This run uses the IHP SG13G2 PDK with a modified .lib file. The gates' delay, capacitance and power values were changed, so the results differ from those of the original IHP SG13G2. The other PDK files (.lef, .gds, wire RC) are unchanged.

`src/rtl/mdu_issue_ctrl_if.sv`:
```
// E-stage <-> MDU issue controller bundle: decoded MDU-class instruction in, control strobes out.
// Latency: n/a (wiring only).
// Backpressure: stall_e carries the hold request back to the E stage.
interface mdu_issue_ctrl_if;
    // E-stage side
    logic       clr;
    logic       e_valid;
    logic       e_md_start;
    logic [3:0] e_md_op;
    logic [1:0] e_mt;
    logic       e_mf;

    // Controller side
    logic       mdu_start;
    logic [3:0] mdu_op;
    logic [1:0] mthilo_we;
    logic       hilo_we;
    logic       busy;
    logic       stall_e;
    logic       op_err;

    // Pipeline / decode side drives the instruction and flush
    modport master (
        output clr,
        output e_valid,
        output e_md_start,
        output e_md_op,
        output e_mt,
        output e_mf,
        input  mdu_start,
        input  mdu_op,
        input  mthilo_we,
        input  hilo_we,
        input  busy,
        input  stall_e,
        input  op_err
    );

    // Issue controller consumes the instruction and produces the strobes
    modport slave (
        input  clr,
        input  e_valid,
        input  e_md_start,
        input  e_md_op,
        input  e_mt,
        input  e_mf,
        output mdu_start,
        output mdu_op,
        output mthilo_we,
        output hilo_we,
        output busy,
        output stall_e,
        output op_err
    );
endinterface

```
`src/rtl/mdu_issue_ctrl.sv`:
```
// MDU issue/hazard controller: starts mult/div ops, times their latency, pulses HI/LO write-back.
// Latency: start strobe same cycle as accept; hilo_we LAT+1 cycles after start; re-accept at LAT+2.
// Backpressure: stall_e holds any MDU/MT/MF instruction in E while an op is in flight.
module mdu_issue_ctrl #(
    parameter int MULT_LAT = 5,
    parameter int DIV_LAT  = 10,
    parameter int CNT_W    = 4
) (
    input  logic           clk,
    input  logic           reset,
    mdu_issue_ctrl_if.slave bus
);

    typedef enum logic [1:0] {
        IDLE = 2'd0,
        RUN  = 2'd1,
        WB   = 2'd2
    } state_t;

    // Counter reload values: RUN lasts exactly LAT cycles, counting LAT-1 down to 0.
    localparam logic [CNT_W-1:0] MULT_LD = CNT_W'(MULT_LAT - 1);
    localparam logic [CNT_W-1:0] DIV_LD  = CNT_W'(DIV_LAT - 1);

    state_t           r_state;
    logic [CNT_W-1:0] r_cnt;

    logic w_kill;
    logic w_idle;
    logic w_accept;
    logic w_op_legal;
    logic w_is_div;
    logic w_start;
    logic w_mt_req;
    logic w_mt_acc;
    logic w_mdu_instr;

    // Reset acts like a flush on the combinational strobes so nothing leaks out while it is held.
    assign w_kill      = bus.clr | reset;
    assign w_idle      = (r_state == IDLE);
    assign w_accept    = bus.e_valid & ~w_kill & w_idle;
    assign w_op_legal  = (bus.e_md_op <= 4'd7);
    assign w_is_div    = (bus.e_md_op == 4'd2) | (bus.e_md_op == 4'd3);
    assign w_start     = w_accept & bus.e_md_start & w_op_legal;
    assign w_mt_req    = (bus.e_mt != 2'b00);
    // A start and an MT in the same instruction: the start wins and HI/LO is not written directly.
    assign w_mt_acc    = w_accept & ~bus.e_md_start & w_mt_req;
    assign w_mdu_instr = bus.e_md_start | w_mt_req | bus.e_mf;

    assign bus.mdu_start = w_start;
    assign bus.mdu_op    = w_start ? bus.e_md_op : 4'd0;
    assign bus.mthilo_we = w_mt_acc ? bus.e_mt : 2'b00;
    assign bus.op_err    = w_accept & bus.e_md_start & ~w_op_legal;
    // busy comes from registered state only; non-MDU instructions never stall.
    assign bus.busy      = ~w_idle;
    assign bus.stall_e   = bus.e_valid & ~w_idle & w_mdu_instr & ~w_kill;
    // A flush landing on the WB cycle drops the commit: no partial write-back.
    assign bus.hilo_we   = (r_state == WB) & ~w_kill;

    // Issue FSM: IDLE accepts, RUN counts the op latency, WB is the single commit cycle.
    always_ff @(posedge clk) begin
        if (reset) begin
            r_state <= IDLE;
            r_cnt   <= '0;
        end else if (bus.clr) begin
            r_state <= IDLE;
            r_cnt   <= '0;
        end else begin
            case (r_state)
                IDLE: begin
                    if (w_start) begin
                        r_state <= RUN;
                        r_cnt   <= w_is_div ? DIV_LD : MULT_LD;
                    end
                end
                RUN: begin
                    if (r_cnt == '0) begin
                        r_state <= WB;
                    end else begin
                        r_cnt <= r_cnt - 1'b1;
                    end
                end
                WB: begin
                    r_state <= IDLE;
                end
                default: begin
                    r_state <= IDLE;
                    r_cnt   <= '0;
                end
            endcase
        end
    end

endmodule
```
`src/flat_wrapper.sv`:
```
// flat-port wrapper written by rule: the top's interface ports become plain ports
module mdu_issue_ctrl_flat 
#(
    parameter int MULT_LAT = 5,
    parameter int DIV_LAT  = 10,
    parameter int CNT_W    = 4
)
  (clk, reset, bus_clr, bus_e_valid, bus_e_md_start, bus_e_md_op, bus_e_mt, bus_e_mf, bus_mdu_start, bus_mdu_op, bus_mthilo_we, bus_hilo_we, bus_busy, bus_stall_e, bus_op_err);
  mdu_issue_ctrl_if bus_i ();
  input  logic clk;
  input  logic reset;
  input wire logic [$bits(bus_i.clr)-1:0] bus_clr;
  input wire logic [$bits(bus_i.e_valid)-1:0] bus_e_valid;
  input wire logic [$bits(bus_i.e_md_start)-1:0] bus_e_md_start;
  input wire logic [$bits(bus_i.e_md_op)-1:0] bus_e_md_op;
  input wire logic [$bits(bus_i.e_mt)-1:0] bus_e_mt;
  input wire logic [$bits(bus_i.e_mf)-1:0] bus_e_mf;
  output wire logic [$bits(bus_i.mdu_start)-1:0] bus_mdu_start;
  output wire logic [$bits(bus_i.mdu_op)-1:0] bus_mdu_op;
  output wire logic [$bits(bus_i.mthilo_we)-1:0] bus_mthilo_we;
  output wire logic [$bits(bus_i.hilo_we)-1:0] bus_hilo_we;
  output wire logic [$bits(bus_i.busy)-1:0] bus_busy;
  output wire logic [$bits(bus_i.stall_e)-1:0] bus_stall_e;
  output wire logic [$bits(bus_i.op_err)-1:0] bus_op_err;
  assign bus_i.clr = bus_clr;
  assign bus_i.e_valid = bus_e_valid;
  assign bus_i.e_md_start = bus_e_md_start;
  assign bus_i.e_md_op = bus_e_md_op;
  assign bus_i.e_mt = bus_e_mt;
  assign bus_i.e_mf = bus_e_mf;
  assign bus_mdu_start = bus_i.mdu_start;
  assign bus_mdu_op = bus_i.mdu_op;
  assign bus_mthilo_we = bus_i.mthilo_we;
  assign bus_hilo_we = bus_i.hilo_we;
  assign bus_busy = bus_i.busy;
  assign bus_stall_e = bus_i.stall_e;
  assign bus_op_err = bus_i.op_err;
  mdu_issue_ctrl #(.MULT_LAT(MULT_LAT), .DIV_LAT(DIV_LAT), .CNT_W(CNT_W)) u_core (.clk(clk), .reset(reset), .bus(bus_i));
endmodule
```
`config.mk`:
```
export PLATFORM = ihp-sg13g2
export DESIGN_NAME = mdu_issue_ctrl_flat
export DESIGN_NICKNAME = d
export VERILOG_FILES = /design/src/rtl/mdu_issue_ctrl_if.sv /design/src/rtl/mdu_issue_ctrl.sv /design/src/flat_wrapper.sv
export SDC_FILE = /design/constraint.sdc
export NUM_CORES = 1
export LEC_CHECK = 0
export ABC_CLOCK_PERIOD_IN_PS = 800
export BUFFER_PORTS_ARGS = -buffer_cell sg13g2_buf_4
export CELL_PAD_IN_SITES_DETAIL_PLACEMENT = 0
export CELL_PAD_IN_SITES_GLOBAL_PLACEMENT = 1
export CORE_AREA = 25 25 88 91
export CTS_BUF_LIST = sg13g2_buf_16
export DETAILED_ROUTE_END_ITERATION = 10
export DIE_AREA = 0 0 113 116
export LIB_FILES = /design/modified/sg13g2_stdcell_typ_1p20V_25C.lib
export PLACE_DENSITY = 0.53
export SETUP_SLACK_MARGIN = 0.3
export SYNTH_ARGS = -nofsm -noshare
export SYNTH_HDL_FRONTEND = slang
export SYNTH_SLANG_ARGS = --single-unit
```
`constraint.sdc`:
```
create_clock -name clk -period 0.8 [get_ports clk]
set_input_delay 0.04 -clock clk [delete_from_list [all_inputs] [get_ports clk]]
set_output_delay 0.04 -clock clk [all_outputs]
set_load 0.01 [all_outputs]
```
`ihp-sg13g2_excerpts/config.mk`:
```
# Some lines of ihp-sg13g2/config.mk
# A value set with ?= is a default, which the design's own settings replace.
export DONT_USE_CELLS += \
sg13g2_lgcp_1 \
sg13g2_sighold \
sg13g2_slgcp_1 \
sg13g2_dfrbp_2
export IO_PLACER_V ?= Metal2
export IO_PLACER_H ?= Metal3
export MIN_ROUTING_LAYER    ?= Metal2
export MAX_ROUTING_LAYER    ?= Metal5
```
`ihp-sg13g2_excerpts/tech.lef`:
```
# Some lines of ihp-sg13g2/lef/sg13g2_tech.lef
LAYER Metal2
  TYPE ROUTING ;
  DIRECTION VERTICAL ;
  PITCH 0.48 ;
  WIDTH 0.20 ;
END Metal2
LAYER Metal3
  TYPE ROUTING ;
  DIRECTION HORIZONTAL ;
  PITCH 0.42 ;
  WIDTH 0.20 ;
END Metal3
LAYER Metal4
  TYPE ROUTING ;
  DIRECTION VERTICAL ;
  PITCH 0.48 ;
  WIDTH 0.20 ;
END Metal4
LAYER Metal5
  TYPE ROUTING ;
  DIRECTION HORIZONTAL ;
  PITCH 0.42 ;
  WIDTH 0.20 ;
END Metal5
# Some lines of ihp-sg13g2/lef/sg13g2_stdcell.lef
SITE CoreSite
  CLASS CORE ;
  SIZE 0.48 BY 3.78 ;
END CoreSite
```
`ihp-sg13g2_excerpts/setRC.tcl`:
```
# Some lines of ihp-sg13g2/setRC.tcl
# Resistance in kohm and capacitance in pF, per um of wire. Final timing uses extracted values instead.
set_layer_rc -layer Metal2 -resistance 2.53519E-03 -capacitance 1.69121E-04
set_layer_rc -layer Metal3 -resistance 1.54329E-03 -capacitance 1.82832E-04
set_layer_rc -layer Metal4 -resistance 6.31424E-04 -capacitance 1.66454E-04
set_layer_rc -layer Metal5 -resistance 6.84051E-04 -capacitance 8.57431E-05
set_wire_rc -signal -resistance 2.07259E-03 -capacitance 1.73072E-04
set_wire_rc -clock -resistance 2.48603E-03 -capacitance 1.44812E-04
```
`ihp-sg13g2_excerpts/modified/cells.lib`:
```
/* Modified .lib (not the original IHP SG13G2 values) */
/* An excerpt, not the whole library; the values are the modified ones that the flow read. It holds,
   for a selection of cell families, the type with the most instances after synthesis of run 1. It
   also covers part of the worst setup path after synthesis of run 1. Some of that path's arcs have
   their delay table, with only the index points near the path's slews and loads. Where several
   tables fit an arc's edges, the slowest sets its delay; tables that set no delay on this path are
   left out. The other tables are samples, cut to their first index points. Everything else is left
   out. */
/* /design/modified/sg13g2_stdcell_typ_1p20V_25C.lib (modified) */
library (sg13g2_stdcell_typ_1p20V_25C) {
  delay_model : table_lookup;
  capacitive_load_unit (1,pf);
  leakage_power_unit : "1pW";
  time_unit : "1ns";
  voltage_unit : "1V";
  nom_voltage : 1.2;
  power_lut_template (POWER_7x7ds1) {
    variable_1 : input_transition_time;
    variable_2 : total_output_net_capacitance;
  }
  lu_table_template (TIMING_DELAY_7x7ds1) {
    variable_1 : input_net_transition;
    variable_2 : total_output_net_capacitance;
  }
  power_lut_template (passive_POWER_7x1ds1) {
    variable_1 : input_transition_time;
  }
  cell (sg13g2_a21oi_1) {
    area : 9.072;
    cell_leakage_power : 44.646;
    pin (Y) {
      direction : "output";
      function : "!((A1*A2)+B1)";
      max_capacitance : 0.3;
    }
    pin (A1) {
      direction : "input";
      capacitance : 0.00274267;
      rise_capacitance : 0.00271719;
      fall_capacitance : 0.00276815;
    }
    pin (A2) {
      direction : "input";
      capacitance : 0.00277504;
      rise_capacitance : 0.0028172;
      fall_capacitance : 0.00273288;
    }
    pin (B1) {
      direction : "input";
      capacitance : 0.00261924;
      rise_capacitance : 0.00268341;
      fall_capacitance : 0.00255509;
    }
  }
  cell (sg13g2_a221oi_1) {
    area : 14.5152;
    pin (Y) {
      direction : "output";
      function : "!((A1*A2)+(B1*B2)+C1)";
      max_capacitance : 0.3;
      timing () {
        related_pin : "B2";
        timing_sense : negative_unate;
        timing_type : combinational;
        when : "(A1 * !A2 * B1 * !C1)";
        cell_rise (TIMING_DELAY_7x7ds1) {
          index_1 ("0.0186, 0.0966, 0.174");
          index_2 ("0.001, 0.0234");
          values ( \
            "0.0697684, 0.199485", \
            "0.0885736, 0.219434", \
            "0.102368, 0.236822" \
          );
        }
      }
    }
    pin (A1) {
      direction : "input";
      capacitance : 0.00269956;
      rise_capacitance : 0.00267654;
      fall_capacitance : 0.00272258;
    }
    pin (A2) {
      direction : "input";
      capacitance : 0.00273225;
      rise_capacitance : 0.00277619;
      fall_capacitance : 0.00268831;
    }
    pin (B1) {
      direction : "input";
      capacitance : 0.00266132;
      rise_capacitance : 0.00265375;
      fall_capacitance : 0.00266889;
    }
    pin (B2) {
      direction : "input";
      capacitance : 0.00274874;
      rise_capacitance : 0.00280758;
      fall_capacitance : 0.00268991;
    }
    pin (C1) {
      direction : "input";
      capacitance : 0.00259887;
      rise_capacitance : 0.00266937;
      fall_capacitance : 0.00252837;
    }
  }
  cell (sg13g2_and2_1) {
    area : 9.072;
    cell_leakage_power : 60.5484;
    pin (X) {
      direction : "output";
      function : "(A*B)";
      max_capacitance : 0.3;
      timing () {
        related_pin : "A";
        timing_sense : positive_unate;
        timing_type : combinational;
        cell_rise (TIMING_DELAY_7x7ds1) {
          index_1 ("0.0186, 0.0966, 0.174");
          index_2 ("0.001, 0.0234, 0.039");
          values ( \
            "0.0391155, 0.0796984, 0.105483", \
            "0.0581074, 0.0992645, 0.125004", \
            "0.0705705, 0.112215, 0.138088" \
          );
        }
      }
      internal_power () {
        related_pin : "B";
        rise_power (POWER_7x7ds1) {
          index_1 ("0.0186, 0.0966");
          index_2 ("0.001, 0.0234");
          values ( \
            "0.00691326, 0.00726933", \
            "0.00669515, 0.0070139" \
          );
        }
      }
    }
    pin (A) {
      direction : "input";
      capacitance : 0.00302565;
      rise_capacitance : 0.0030278;
      fall_capacitance : 0.00302348;
    }
    pin (B) {
      direction : "input";
      capacitance : 0.00301798;
      rise_capacitance : 0.0030815;
      fall_capacitance : 0.00295446;
    }
  }
  cell (sg13g2_buf_1) {
    area : 7.2576;
    cell_leakage_power : 62.8807;
    pin (X) {
      direction : "output";
      function : "A";
      max_capacitance : 0.3;
      timing () {
        related_pin : "A";
        timing_sense : positive_unate;
        timing_type : combinational;
        cell_rise (TIMING_DELAY_7x7ds1) {
          index_1 ("0.0186, 0.0966, 0.174");
          index_2 ("0.001, 0.0234");
          values ( \
            "0.0402577, 0.0934052", \
            "0.0672092, 0.120875", \
            "0.0840683, 0.138331" \
          );
        }
      }
    }
    pin (A) {
      direction : "input";
      capacitance : 0.00319138;
      rise_capacitance : 0.00323275;
      fall_capacitance : 0.00315001;
    }
  }
  cell (sg13g2_dfrbpq_1) {
    area : 48.9888;
    cell_leakage_power : 326.73;
    pin (Q) {
      direction : "output";
      function : "IQ";
      max_capacitance : 0.3;
      timing () {
        related_pin : "CLK";
        timing_sense : non_unate;
        timing_type : rising_edge;
        cell_fall (TIMING_DELAY_7x7ds1) {
          index_1 ("0.0186, 0.0966");
          index_2 ("0.001, 0.0234, 0.039");
          values ( \
            "0.0956567, 0.129653, 0.151113", \
            "0.118974, 0.153049, 0.174594" \
          );
        }
      }
    }
    pin (CLK) {
      direction : "input";
      capacitance : 0.00379446;
      rise_capacitance : 0.00406801;
      fall_capacitance : 0.00347532;
      internal_power () {
        rise_power (passive_POWER_7x1ds1) {
          index_1 ("0.0186, 0.0966, 0.174");
          values ( \
            "0.00916884, 0.00884821, 0.00887013" \
          );
        }
      }
    }
    pin (D) {
      direction : "input";
      capacitance : 0.00194488;
      rise_capacitance : 0.00193106;
      fall_capacitance : 0.00195872;
    }
    pin (RESET_B) {
      direction : "input";
      capacitance : 0.00696872;
      rise_capacitance : 0.00698233;
      fall_capacitance : 0.00695738;
    }
    ff (IQ,IQN) {
      clear : "RESET_B'";
      clocked_on : "CLK";
      next_state : "D";
    }
  }
  cell (sg13g2_inv_1) {
    area : 5.4432;
    cell_leakage_power : 24.5712;
    pin (Y) {
      direction : "output";
      function : "!(A)";
      max_capacitance : 0.3;
      timing () {
        related_pin : "A";
        timing_sense : negative_unate;
        timing_type : combinational;
        cell_rise (TIMING_DELAY_7x7ds1) {
          index_1 ("0.0186, 0.0966");
          index_2 ("0.001, 0.0234, 0.039");
          values ( \
            "0.0123388, 0.0509381, 0.0768822", \
            "0.0239, 0.0764274, 0.103405" \
          );
        }
      }
    }
    pin (A) {
      direction : "input";
      capacitance : 0.00349829;
      rise_capacitance : 0.00356142;
      fall_capacitance : 0.00343517;
    }
  }
  cell (sg13g2_nand3_1) {
    area : 9.072;
    cell_leakage_power : 58.4138;
    pin (Y) {
      direction : "output";
      function : "!(A*B*C)";
      max_capacitance : 0.3;
      timing () {
        related_pin : "B";
        timing_sense : negative_unate;
        timing_type : combinational;
        cell_fall (TIMING_DELAY_7x7ds1) {
          index_1 ("0.0186, 0.0966, 0.174");
          index_2 ("0.001, 0.0234");
          values ( \
            "0.0346546, 0.122618", \
            "0.0515456, 0.144992", \
            "0.062684, 0.165497" \
          );
        }
      }
    }
    pin (A) {
      direction : "input";
      capacitance : 0.00342693;
      rise_capacitance : 0.00346973;
      fall_capacitance : 0.00338412;
    }
    pin (B) {
      direction : "input";
      capacitance : 0.00358129;
      rise_capacitance : 0.00370674;
      fall_capacitance : 0.00345584;
    }
    pin (C) {
      direction : "input";
      capacitance : 0.00354521;
      rise_capacitance : 0.0036893;
      fall_capacitance : 0.00340113;
    }
  }
  cell (sg13g2_nor2_1) {
    area : 7.2576;
    cell_leakage_power : 54.7295;
    pin (Y) {
      direction : "output";
      function : "!(A+B)";
      max_capacitance : 0.3;
      internal_power () {
        related_pin : "B";
        rise_power (POWER_7x7ds1) {
          index_1 ("0.0186, 0.0966, 0.174");
          index_2 ("0.001, 0.0234");
          values ( \
            "0.00139557, 0.0016566", \
            "0.00134345, 0.00149835", \
            "0.00143972, 0.00148453" \
          );
        }
      }
    }
    pin (A) {
      direction : "input";
      capacitance : 0.00279743;
      rise_capacitance : 0.00277121;
      fall_capacitance : 0.00282365;
    }
    pin (B) {
      direction : "input";
      capacitance : 0.00268554;
      rise_capacitance : 0.00275335;
      fall_capacitance : 0.00261771;
    }
  }
  cell (sg13g2_nor3_2) {
    area : 16.3296;
    pin (Y) {
      direction : "output";
      function : "!(A+B+C)";
      max_capacitance : 0.6;
      timing () {
        related_pin : "C";
        timing_sense : negative_unate;
        timing_type : combinational;
        cell_rise (TIMING_DELAY_7x7ds1) {
          index_1 ("0.0186, 0.0966, 0.174");
          index_2 ("0.001, 0.0468");
          values ( \
            "0.0337975, 0.185074", \
            "0.050755, 0.206472", \
            "0.0611675, 0.228817" \
          );
        }
      }
    }
    pin (A) {
      direction : "input";
      capacitance : 0.00529891;
      rise_capacitance : 0.0052384;
      fall_capacitance : 0.00535943;
    }
    pin (B) {
      direction : "input";
      capacitance : 0.00529166;
      rise_capacitance : 0.00529014;
      fall_capacitance : 0.00529316;
    }
    pin (C) {
      direction : "input";
      capacitance : 0.0051261;
      rise_capacitance : 0.0052837;
      fall_capacitance : 0.0049685;
    }
  }
  cell (sg13g2_o21ai_1) {
    area : 9.072;
    cell_leakage_power : 89.9144;
    pin (Y) {
      direction : "output";
      function : "!((A1+A2)*B1)";
      max_capacitance : 0.3;
      timing () {
        related_pin : "A1";
        timing_sense : negative_unate;
        timing_type : combinational;
        cell_fall (TIMING_DELAY_7x7ds1) {
          index_1 ("0.0966, 0.174");
          index_2 ("0.001, 0.0234");
          values ( \
            "0.0402667, 0.0971053", \
            "0.0494373, 0.113464" \
          );
        }
      }
    }
    pin (A1) {
      direction : "input";
      capacitance : 0.00397843;
      rise_capacitance : 0.00408773;
      fall_capacitance : 0.00386913;
    }
    pin (A2) {
      direction : "input";
      capacitance : 0.00394191;
      rise_capacitance : 0.0041625;
      fall_capacitance : 0.00372132;
    }
    pin (B1) {
      direction : "input";
      capacitance : 0.00378736;
      rise_capacitance : 0.00389355;
      fall_capacitance : 0.00368118;
    }
  }
  cell (sg13g2_or2_1) {
    area : 9.072;
    cell_leakage_power : 60.8944;
    pin (X) {
      direction : "output";
      function : "(A+B)";
      max_capacitance : 0.3;
      timing () {
        related_pin : "A";
        timing_sense : positive_unate;
        timing_type : combinational;
        cell_rise (TIMING_DELAY_7x7ds1) {
          index_1 ("0.0186, 0.0966, 0.174");
          index_2 ("0.001, 0.0234");
          values ( \
            "0.0366384, 0.0795216", \
            "0.0607948, 0.104018", \
            "0.0763731, 0.120162" \
          );
        }
      }
    }
    pin (A) {
      direction : "input";
      capacitance : 0.00251812;
      rise_capacitance : 0.00250849;
      fall_capacitance : 0.00252775;
    }
    pin (B) {
      direction : "input";
      capacitance : 0.00234306;
      rise_capacitance : 0.00239594;
      fall_capacitance : 0.00229018;
    }
  }
  cell (sg13g2_tiehi) {
    area : 7.2576;
    cell_leakage_power : 38.9043;
    pin (L_HI) {
      direction : "output";
      function : "1";
    }
  }
}
```
Results with the modified .lib:
=== Use of the excerpt's cells after synthesis of run 1 ===
{| class="wikitable"
|+ Cells by type
! cell type !! count !! total area (sq um)
|-
| nor2_1 || 8 || 58.1
|-
| and2_1 || 7 || 63.5
|-
| dfrbpq_1 || 6 || 293.9
|-
| inv_1 || 6 || 32.7
|-
| a21oi_1 || 4 || 36.3
|-
| o21ai_1 || 4 || 36.3
|-
| or2_1 || 3 || 27.2
|-
| nand3_1 || 2 || 18.1
|-
| buf_1 || 2 || 14.5
|-
| nor3_2 || 1 || 16.3
|-
| a221oi_1 || 1 || 14.5
|-
| tiehi || 1 || 7.3
|-
| other types (12) || 23 || 241.2
|-
| all cells || 68 || 859.9
|}

=== Slew, load and delay along the worst setup path after synthesis of run 1 ===
No wires, ideal clock.

* Path type: register to register
* Clock arrival at the launching flip-flop: 0.0000 ns

{| class="wikitable"
|+ Arcs
! cell type !! pins !! edge in and out !! input transition (ns) !! fanout !! load capacitance (pF) !! cell delay (ns) !! output arrival (ns)
|-
| dfrbpq_1 || CLK -> Q || rise -> fall || 0.0000 || 9 || 0.0279 || 0.1302 || 0.1302
|-
| nor2_2 || A -> Y || fall -> rise || 0.0570 || 4 || 0.0137 || 0.0664 || 0.1966
|-
| nand3_1 || B -> Y || rise -> fall || 0.0559 || 3 || 0.0102 || 0.0799 || 0.2765
|-
| nor3_2 || C -> Y || fall -> rise || 0.0711 || 7 || 0.0285 || 0.1379 || 0.4143
|-
| o21ai_1 || A1 -> Y || rise -> fall || 0.1563 || 1 || 0.0027 || 0.0520 || 0.4664
|-
| a221oi_1 || B2 -> Y || fall -> rise || 0.0285 || 1 || 0.0019 || 0.0775 || 0.5439
|}

* Arrival: 0.5439 ns
* Data required time: 0.7199 ns
* Path slack: 0.1760 ns

Results with the modified .lib:
==> results.yml, run 1 <==
route:
  drt-vias-per-instance: 5.17
  antenna_left: 0
  wirelength_um: 2500
  dr.pass1.iters: 4
  drc: 0
  drt_iter0_drc: 30
  vias: 553
  wire_per_inst_um: 23.3
run_status:
  status: "complete, no violations"
power_and_ir_drop:
  ir_worst_vdd_uv: 5000
  report.power.total_uw: 1070
  leakagePower_uw: 0.108
  powerDensity_nw_per_um2: 695
floorplan:
  fp.dieArea_um2: 13100
  die_w_um: 113
  std_cell_rows: 17
  die_h_um: 116
  io_pins: 23
  start_util_pct: 21.4
  coreArea_um2: 4010
  taps: 0
final_layout:
  drive_gt1_share_pct: 48.6
  nets: 121
  diodes: 0
  synthToLayoutAreaGrowth_pct: 78.9
  n_fill_cell: 271
clocking:
  cts_buffers: 3
  path_clk_slew_ps: 20
  cts_max_path_buffers: 2
  cts_tree: "done"
  clk_latency_ps: 100
  htree_levels: 1
  numClockSinks: 6
  cts_root_buf: "buf_16"
synth:
  seq_area_frac_synth_pct: 34.2
  netlist-cell-type-count: 24
  synth.most_common_cell: "nor2_1"
  yosys_most_used_dff: "dfrbpq_1"
  avgSynthCellArea_um2: 12.6
  postSynthCellCount: 68
  yosysTopAreaCellShare_pct: 34.2
  syn_area_um2: 860
  yosysWarnings: 1
  synth_seq_cells: 6
  yosysTopAreaCell: "dfrbpq_1"
  synth_area_leaders: "dfrbpq_1, and2_1, nor2_1"
  synth_common_cells: "nor2_1, and2_1, dfrbpq_1, inv_1, nor4_1"
timing:
  min_period_ps: 654
  fin_ws_ps: 146
  skew_ps: 1.23
  setup_tns_ps: 0
  setup_viol: 0
  fmax_ghz: 1.53
  maxSlewViolCount: 0
  timing.slew.headroom_pct: 94.3
  drv_fanout: 0
  rsz0062_at_grt: "true"
  worst_slew_pin_slew_ps: 144
  fin_crit_sh_pct: 81.8
  hold_violations: 0
setup_path:
  cp_data_arrival_time_ps: 670
  required_ps: 820
  slowest_delay_ps: 120
  r2r_start: "u_core.r_state[1]"
  path_buf_inv: 1
  startpoint_type: "flop"
  worst-setup-path-type: "reg -> reg"
  worstSetupStartpoint: "u_core.r_state[1]"
  critPathCaptureType: "flop"
  crit_chain: "nor2_2, nand3_1, nor3_2, buf_2, o21ai_1, a221oi_1"
  crit_slowest_cell: "nor3_2"
  crit_fanout: 5
  critical-path-top-delay-family: "simple AND/OR/NAND/NOR gates"
global_routing:
  overflow: 0
  grt_pass1_wl_um: 3690
  antenna_found_initial: 0
  grt_max_degree: 9
  grt_usage_pct: 2.68
  grt_pass1_vias: 587
hold_path:
  min_from: "bus_clr"
  worstHoldPathType: "in -> reg"
placement:
  place_hpwl_um: 2000
  io_buffers: 21
  dp_slack_ps: 115
  gp_routability_congestion: 0.519
run:
  maxCapViolations: 0
cells by family after synthesis:
group,synth area share [%]
AO/OA/AOI/OAI,15.4
buffers and inverters,5.49
flip-flops,34.2
AND/OR/NAND/NOR,43.3
other,1.69
report_power, final:
group / switching (uW) / internal, uW
combinational: 39.6 / 36.7
clock: 167 / 485
sequential: 0.583 / 340
layout make-up:
cell class	instances	area, um^2	area share [%]
multi-input combinational	52	581	37.7
tie	7	50.8	3.30
clock buffer	3	136	8.84
timing repair buffer	33	434	28.2
inverter	6	38.1	2.48
sequential	6	299	19.5
what timing repair did:
item | CTS | global route
endpoints found under the setup margin | 15 | 16
gates resized for setup | 9 | 13
setup buffers | 7 | 3
pin swaps | 5 | 8
hold buffers | 0 | 0
path summary, 6_finish.rpt:
| check | end | slack (ps) | depth (start not counted) |
|---|---|---|---|
| worst max-delay path | u_core.r_cnt[3] | 150 | 6 |
| worst max register to register | u_core.r_cnt[3] | 150 | 6 |
| worst min-delay path | u_core.r_cnt[0] | 130 | 5 |
| worst min register to register | u_core.r_cnt[0] | 240 | 3 |
placed cells by master, fill, tap and decap left out, drive strengths merged:
master | netlist | layout
nor4 | 5 | 5
nand3 | 2 | 2
dfrbpq | 6 | 6
and2 | 7 | 7
nor2b | 3 | 3
o21ai | 4 | 4
nand2 | 1 | 1
buf | 2 | 36
a21oi | 4 | 4
nor2 | 10 | 10
nor3 | 3 | 3
inv | 6 | 6
a221oi | 1 | 1
nand3b | 1 | 1
and3 | 2 | 2
tiehi | 1 | 6
a21o | 1 | 1
nand4 | 1 | 1
or2 | 4 | 4
tielo | 1 | 1
a22oi | 3 | 3
state kept, by name, summed over array words and instances (netlist names):
name / cells
u_core.r_state: 2
u_core.r_cnt: 4
worst reg2reg max path, stage delays in order, from the launching register on:
cell      delay (ps)
dfrbpq_2         110
nor2_2            40
nand3_1           80
nor3_2           120
buf_2            100
o21ai_1           30
a221oi_1          80
through the flow:
step / util (%) / hold slack, ps / cells / area [um^2]
after floorplan: - / 112 / 73 / 905
after global placement: 30.2 / 227 / 94 / 1210
after detailed placement: 30.2 / 225 / 94 / 1210
after CTS: 36.5 / 132 / 104 / 1460
after global routing: 38.4 / 147 / 107 / 1540
final: 38.4 / 135 / 107 / 1540
per-layer routing:
| layer | up-vias | wire [um] | global-route usage [%] |
|---|---|---|---|
| Metal1 | 311 | - | - |
| Metal2 | 233 | 1480 | 7.21 |
| Metal3 | 9 | 978 | 3.86 |
| Metal4 | 0 | 39 | 0 |
| Metal5 | - | 0 | 0 |
Power figures use the tool's default switching activity.
==> inputs of run 2 (changes only) <==
--- a/config.mk
+++ b/config.mk
@@ -14,7 +14,7 @@
 export DETAILED_ROUTE_END_ITERATION = 10
 export DIE_AREA = 0 0 113 116
 export LIB_FILES = /design/modified/sg13g2_stdcell_typ_1p20V_25C.lib
-export PLACE_DENSITY = 0.53
+export PLACE_DENSITY = 0.51
 export SETUP_SLACK_MARGIN = 0.3
 export SYNTH_ARGS = -nofsm -noshare
 export SYNTH_HDL_FRONTEND = slang
Results with the modified .lib:
==> results.yml, run 2 (same netlist as run 1, synthesis figures left out) <==
global_routing:
  grt_usage_pct: 2.69
  grt_pass1_wl_um: 3800
  grt_max_degree: 9
  grt_pass1_vias: 590
  overflow: 0
  antenna_found_initial: 0
clocking:
  clk_latency_ps: 100
  cts_root_buf: "buf_16"
  cts_buffers: 3
  cts_tree: "done"
  path_clk_slew_ps: 10
  cts_max_path_buffers: 2
  htree_levels: 1
  numClockSinks: 6
timing:
  drv_fanout: 0
  fmax_ghz: 1.44
  rsz0062_at_grt: "true"
  setup_viol: 0
  worst_slew_pin_slew_ps: 148
  fin_crit_sh_pct: 87.1
  setup_tns_ps: 0
  skew_ps: 1.28
  maxSlewViolCount: 0
  min_period_ps: 697
  holdWs_ps: 136
  timing.slew.headroom_pct: 94.1
  hold_violations: 0
power_and_ir_drop:
  power.share.clock_pct: 61.0
  pwr-share-comb_pct: 7.3
  p_sw_uw: 208
  ir_worst_vdd_uv: 5830
  powerDensity_nw_per_um2: 682
  leakagePower_uw: 0.107
  power.share.switching_pct: 19.4
  seq_power_share_pct: 31.7
  report.power.total_uw: 1070
  intPower_uw: 866
floorplan:
  std_cell_rows: 17
  taps: 0
  die_w_um: 113
  die_h_um: 116
  fp.dieArea_um2: 13100
  coreArea_um2: 4010
  start_util_pct: 21.4
  io_pins: 23
setup_path:
  slowest_delay_ps: 130
  worst-setup-path-type: "reg -> reg"
  crit_chain: "buf_2, buf_8, nor2_2, nand4_1, a22oi_1, a21oi_1, a21o_1"
  crit_fanout: 3
  startpoint_type: "flop"
  crit_slowest_cell: "nand4_1"
  required_ps: 830
  critPathCaptureType: "flop"
  cp_data_arrival_time_ps: 720
final_layout:
  regMostFlops: "u_core.r_cnt"
  nets: 123
  mostFrequentLayoutCells: "buf_4, buf_1, tiehi"
  synthToLayoutAreaGrowth_pct: 83.1
  top_regs: "u_core.r_cnt x4, u_core.r_state x2"
  mostFrequentLayoutCell: "buf_4"
  final_area_um2: 1570
  drive_gt1_share_pct: 46.4
  diodes: 0
  stdcell_count: 110
  largest_reg_flops: 4
placement:
  dp.cells: 94
  io_buffers: 21
  gp_routability_congestion: 0.519
  place_area_um2: 1210
  place_hpwl_um: 1980
run_status:
  status: "complete, no violations"
route:
  drt-vias-per-instance: 5.42
  wirelength_um: 2540
  drc: 0
  drt_iter0_drc: 27
  vias: 596
  dr.pass1.iters: 2
  wire_per_inst_um: 23.1
  antenna_left: 0
hold_path:
  worstHoldPathType: "in -> reg"
run:
  maxCapViolations: 0
==> run 2: power by group through the flow <==
stage	Sequential (uW)	Combinational [uW]	Clock (uW)
after floorplan	342	26.7	0
after global placement	342	69.3	0
after detailed placement	342	68.1	0
after CTS	340	72.7	660
after global routing	340	87.2	681
final	340	78.5	655
==> run 2: final timing paths <==
check / start / slack (ps) / to / cells after the start
worst max register to register: u_core.r_state[1] / 100 / u_core.r_cnt[0] / 7
worst min-delay path: bus_clr / 140 / u_core.r_cnt[0] / 5
worst min register to register: u_core.r_cnt[1] / 240 / u_core.r_cnt[1] / 3
worst max-delay path: u_core.r_state[1] / 100 / u_core.r_cnt[0] / 7
==> run 2: metal layers <==
metal / part of all wire, % / global-route usage (%) / vias up / wire length [um]
Metal1: - / - / 317 / -
Metal2: 59 / 7.31 / 271 / 1500
Metal3: 39 / 3.81 / 8 / 992
Metal4: 1.7 / 0 / 0 / 44
Metal5: 0 / 0 / - / 0
==> run 2: through the flow <==
stage / setup slack [ps] / util, %
floorplan: 203 / -
global placement: 165 / 30.2
detailed placement: 128 / 30.2
CTS: 136 / 36.1
global route: 57.2 / 39.3
finish: 103 / 39.3
==> run 2: worst max-delay path, delay by kind of cell, from the launching register on <==
kind,cells,cell delay (ps)
AOI/OAI and AO/OA,3,230
and+or+nand+nor,2,170
buffers and inverters,2,120
DFF,1,110
==> run 2: area by class of cell <==
class,count,area [um^2]
fillers,269,2430
multi-input cells,52,573
repair buffers,35,475
flip-flops and latches,6,298
clock buffers,3,136
tie cells,7,50.8
inverters,6,36.3
clock inverters,1,5.44
==> run 2: timing repair <==
action                     CTS  global route
gates resized for setup     10            15
setup endpoints to repair   15            16
setup buffers                5             7
pin swaps                   11            10
hold buffers                 0             0
==> inputs of run 3 (changes only) <==
--- a/config.mk
+++ b/config.mk
@@ -5,6 +5,7 @@
 export SDC_FILE = /design/constraint.sdc
 export NUM_CORES = 1
 export LEC_CHECK = 0
+export ABC_AREA = 1
 export ABC_CLOCK_PERIOD_IN_PS = 800
 export BUFFER_PORTS_ARGS = -buffer_cell sg13g2_buf_4
 export CELL_PAD_IN_SITES_DETAIL_PLACEMENT = 0
@@ -14,7 +15,7 @@
 export DETAILED_ROUTE_END_ITERATION = 10
 export DIE_AREA = 0 0 113 116
 export LIB_FILES = /design/modified/sg13g2_stdcell_typ_1p20V_25C.lib
-export PLACE_DENSITY = 0.51
+export PLACE_DENSITY = 0.52
 export SETUP_SLACK_MARGIN = 0.3
 export SYNTH_ARGS = -nofsm -noshare
 export SYNTH_HDL_FRONTEND = slang
Results with the modified .lib:
==> results.yml, run 3 <==
timing:
  timing.slew.headroom_pct: 94.6
  setup_viol: 0
  worst_slew_pin_slew_ps: 135
  hold_violations: 0
  skew_ps: 0.172
  fin_crit_sh_pct: 78.7
  min_period_ps: 630
  holdWs_ps: 102
  rsz0062_at_grt: "true"
  setup_tns_ps: 0
  fmax_ghz: 1.59
  drv_fanout: 0
  fin_ws_ps: 170
  maxSlewViolCount: 0
final_layout:
  largest_reg_flops: 4
  drive_gt1_share_pct: 43.9
  regMostFlops: "u_core.r_cnt"
  top_regs: "u_core.r_cnt x4, u_core.r_state x2"
  mostFrequentLayoutCell: "buf_4"
  mostFrequentLayoutCells: "buf_4, inv_1, nand2_1, nor2b_2, tiehi"
  diodes: 0
  nets: 128
  synthToLayoutAreaGrowth_pct: 69.9
  n_fill_cell: 286
hold_path:
  min_from: "bus_clr"
  min_to: "u_core.r_cnt[2]"
  worstHoldPathCells: 4
  worstHoldPathType: "in -> reg"
route:
  dr.pass1.iters: 4
  wirelength_um: 2360
  wire_per_inst_um: 20.7
  drt-vias-per-instance: 4.54
  drt_iter0_drc: 12
  antenna_left: 0
  vias: 518
  drc: 0
placement:
  place_hpwl_um: 1950
  gp_routability_congestion: 0.554
  dp_slack_ps: 92.8
  io_buffers: 21
synth:
  synth_common_cells: "inv_1, nand2_1, dfrbpq_1, nor2_1, nor3_1"
  postSynthCellCount: 77
  yosys_most_used_dff: "dfrbpq_1"
  synthSimpleGateAreaFrac_pct: 42.4
  synth_comb_area_leader: "simple AND/OR/NAND/NOR gates"
  yosysTopAreaCellShare_pct: 33.7
  synth.most_common_cell: "inv_1"
  syn_area_um2: 873
  yosysTopAreaCell: "dfrbpq_1"
  seq_area_frac_synth_pct: 33.7
  netlist-cell-type-count: 22
  avgSynthCellArea_um2: 11.3
  synth_compound_area_share_pct: 9.14
  yosysWarnings: 1
  synth_seq_cells: 6
  synth_xor_xnor_area_share_pct: 1.66
  synth_area_leaders: "dfrbpq_1, nand2_1, inv_1"
  synth.area.mux_share_pct: 0
power_and_ir_drop:
  powerDensity_nw_per_um2: 727
  power.share.switching_pct: 19.2
  pwr-share-comb_pct: 8.3
  p_sw_uw: 207
  ir_worst_vdd_uv: 10600
  intPower_uw: 870
  leakagePower_uw: 0.109
  power.share.clock_pct: 59.9
  seq_power_share_pct: 31.8
floorplan:
  fp.dieArea_um2: 13100
  die_h_um: 116
  die_w_um: 113
  taps: 0
  std_cell_rows: 17
  start_util_pct: 21.8
  io_pins: 23
  coreArea_um2: 4010
clocking:
  htree_levels: 1
  cts_max_path_buffers: 2
  cts_tree: "done"
  numClockSinks: 6
  cts_root_buf: "buf_16"
  cts_buffers: 3
  clk_latency_ps: 100
  path_clk_slew_ps: 20
global_routing:
  busiest_layer: "Metal2"
  antenna_found_initial: 0
  grt_usage_pct: 2.68
  grtUsagemetal3_pct: 4.45
  overflow: 0
  grt_pass1_vias: 550
  grt_pass1_wl_um: 3760
  grt_max_degree: 7
  metal2_usage_pct: 6.43
  metal4_usage_pct: 0
setup_path:
  worst-setup-path-type: "reg -> out"
  r2r_slack_ps: 200
  rr_endpoint: "u_core.r_cnt[1]"
  startpoint_type: "flop"
  ff2ff_path_depth: 7
  r2r_start: "u_core.r_state[0]"
  crit_fanout: 5
  required_ps: 760
  cp_data_arrival_time_ps: 590
  critPathCaptureType: "output pin"
run:
  maxCapViolations: 0
run_status:
  status: "complete, no violations"
-- run 3: cell count changes after synthesis, moves of 2 or more --
cell / change
nand2_1: +14
nor2b_2: +4
inv_1: +11
nor2_1: -2
nor4_1: -3
a22oi_1: -2
or2_1: -3
and2_1: -6
nand2b_1: +2
nor3_1: +4
and3_1: -2
o21ai_1: -2
-- run 3: critical path, cell delays in order (launching register included) --
cell      delay [ps]
dfrbpq_2         110
nor2_2            60
nand4_1          100
buf_2            110
nor2_2            40
buf_4             70
-- run 3: worst max path at each step --
stage                            from  depth (start not counted)              end
floorplan           u_core.r_state[0]                          6  u_core.r_cnt[1]
CTS                 u_core.r_state[1]                          5    bus_mdu_op[2]
global placement      u_core.r_cnt[0]                          6  u_core.r_cnt[1]
finish              u_core.r_state[0]                          5    bus_mdu_op[1]
global route        u_core.r_state[0]                          5    bus_mdu_op[2]
detailed placement    u_core.r_cnt[0]                          6  u_core.r_cnt[1]
-- run 3: metal layers --
layer	wire length (um)	part of all wire [%]
Metal2	1140	48
Metal3	1190	51
Metal4	24	1.0
Metal5	0	0
-- run 3: cell type report --
type	count	area, um^2	area share, %
clock buffer	3	136	9.18
inverter	17	92.5	6.24
multi-input combinational	51	519	35.0
sequential	6	301	20.3
tie	7	50.8	3.43
timing repair buffer	30	383	25.8
-- run 3: power groups by stage --
stage,combinational (uW),clock [uW],sequential (uW)
6_report,88.9,646,343
5_1_grt,98.9,673,343
4_1_cts,86.2,657,343
3_5_place_dp,78.8,0,344
3_3_place_gp,79.5,0,344
2_1_floorplan,35.9,0,344
-- run 3: timing repair --
action	4_1_cts	5_1_grt
pin swaps	6	4
hold buffers	0	0
gates resized for setup	13	7
gates cloned	0	0
setup buffers	6	0
setup endpoints to repair	16	16
-- run 3: cell families (layout without fill, tap and decap cells) --
logic type,after synthesis,after routing
compound gates,8,8
xor+xnor,1,1
buf+inv,18,50
flops,6,6
other cells,2,7
simple gates,42,42
-- run 3: stage by stage --
step / util [%] / total power, uW / instances / cell area (um^2)
6_report: 37.0 / 1080 / 114 / 1480
5_1_grt: 37.0 / 1120 / 114 / 1480
4_1_cts: 36.2 / 1090 / 114 / 1450
3_5_place_dp: 30.6 / 423 / 105 / 1230
3_3_place_gp: 30.6 / 423 / 105 / 1230
2_1_floorplan: - / 379 / 82 / 909
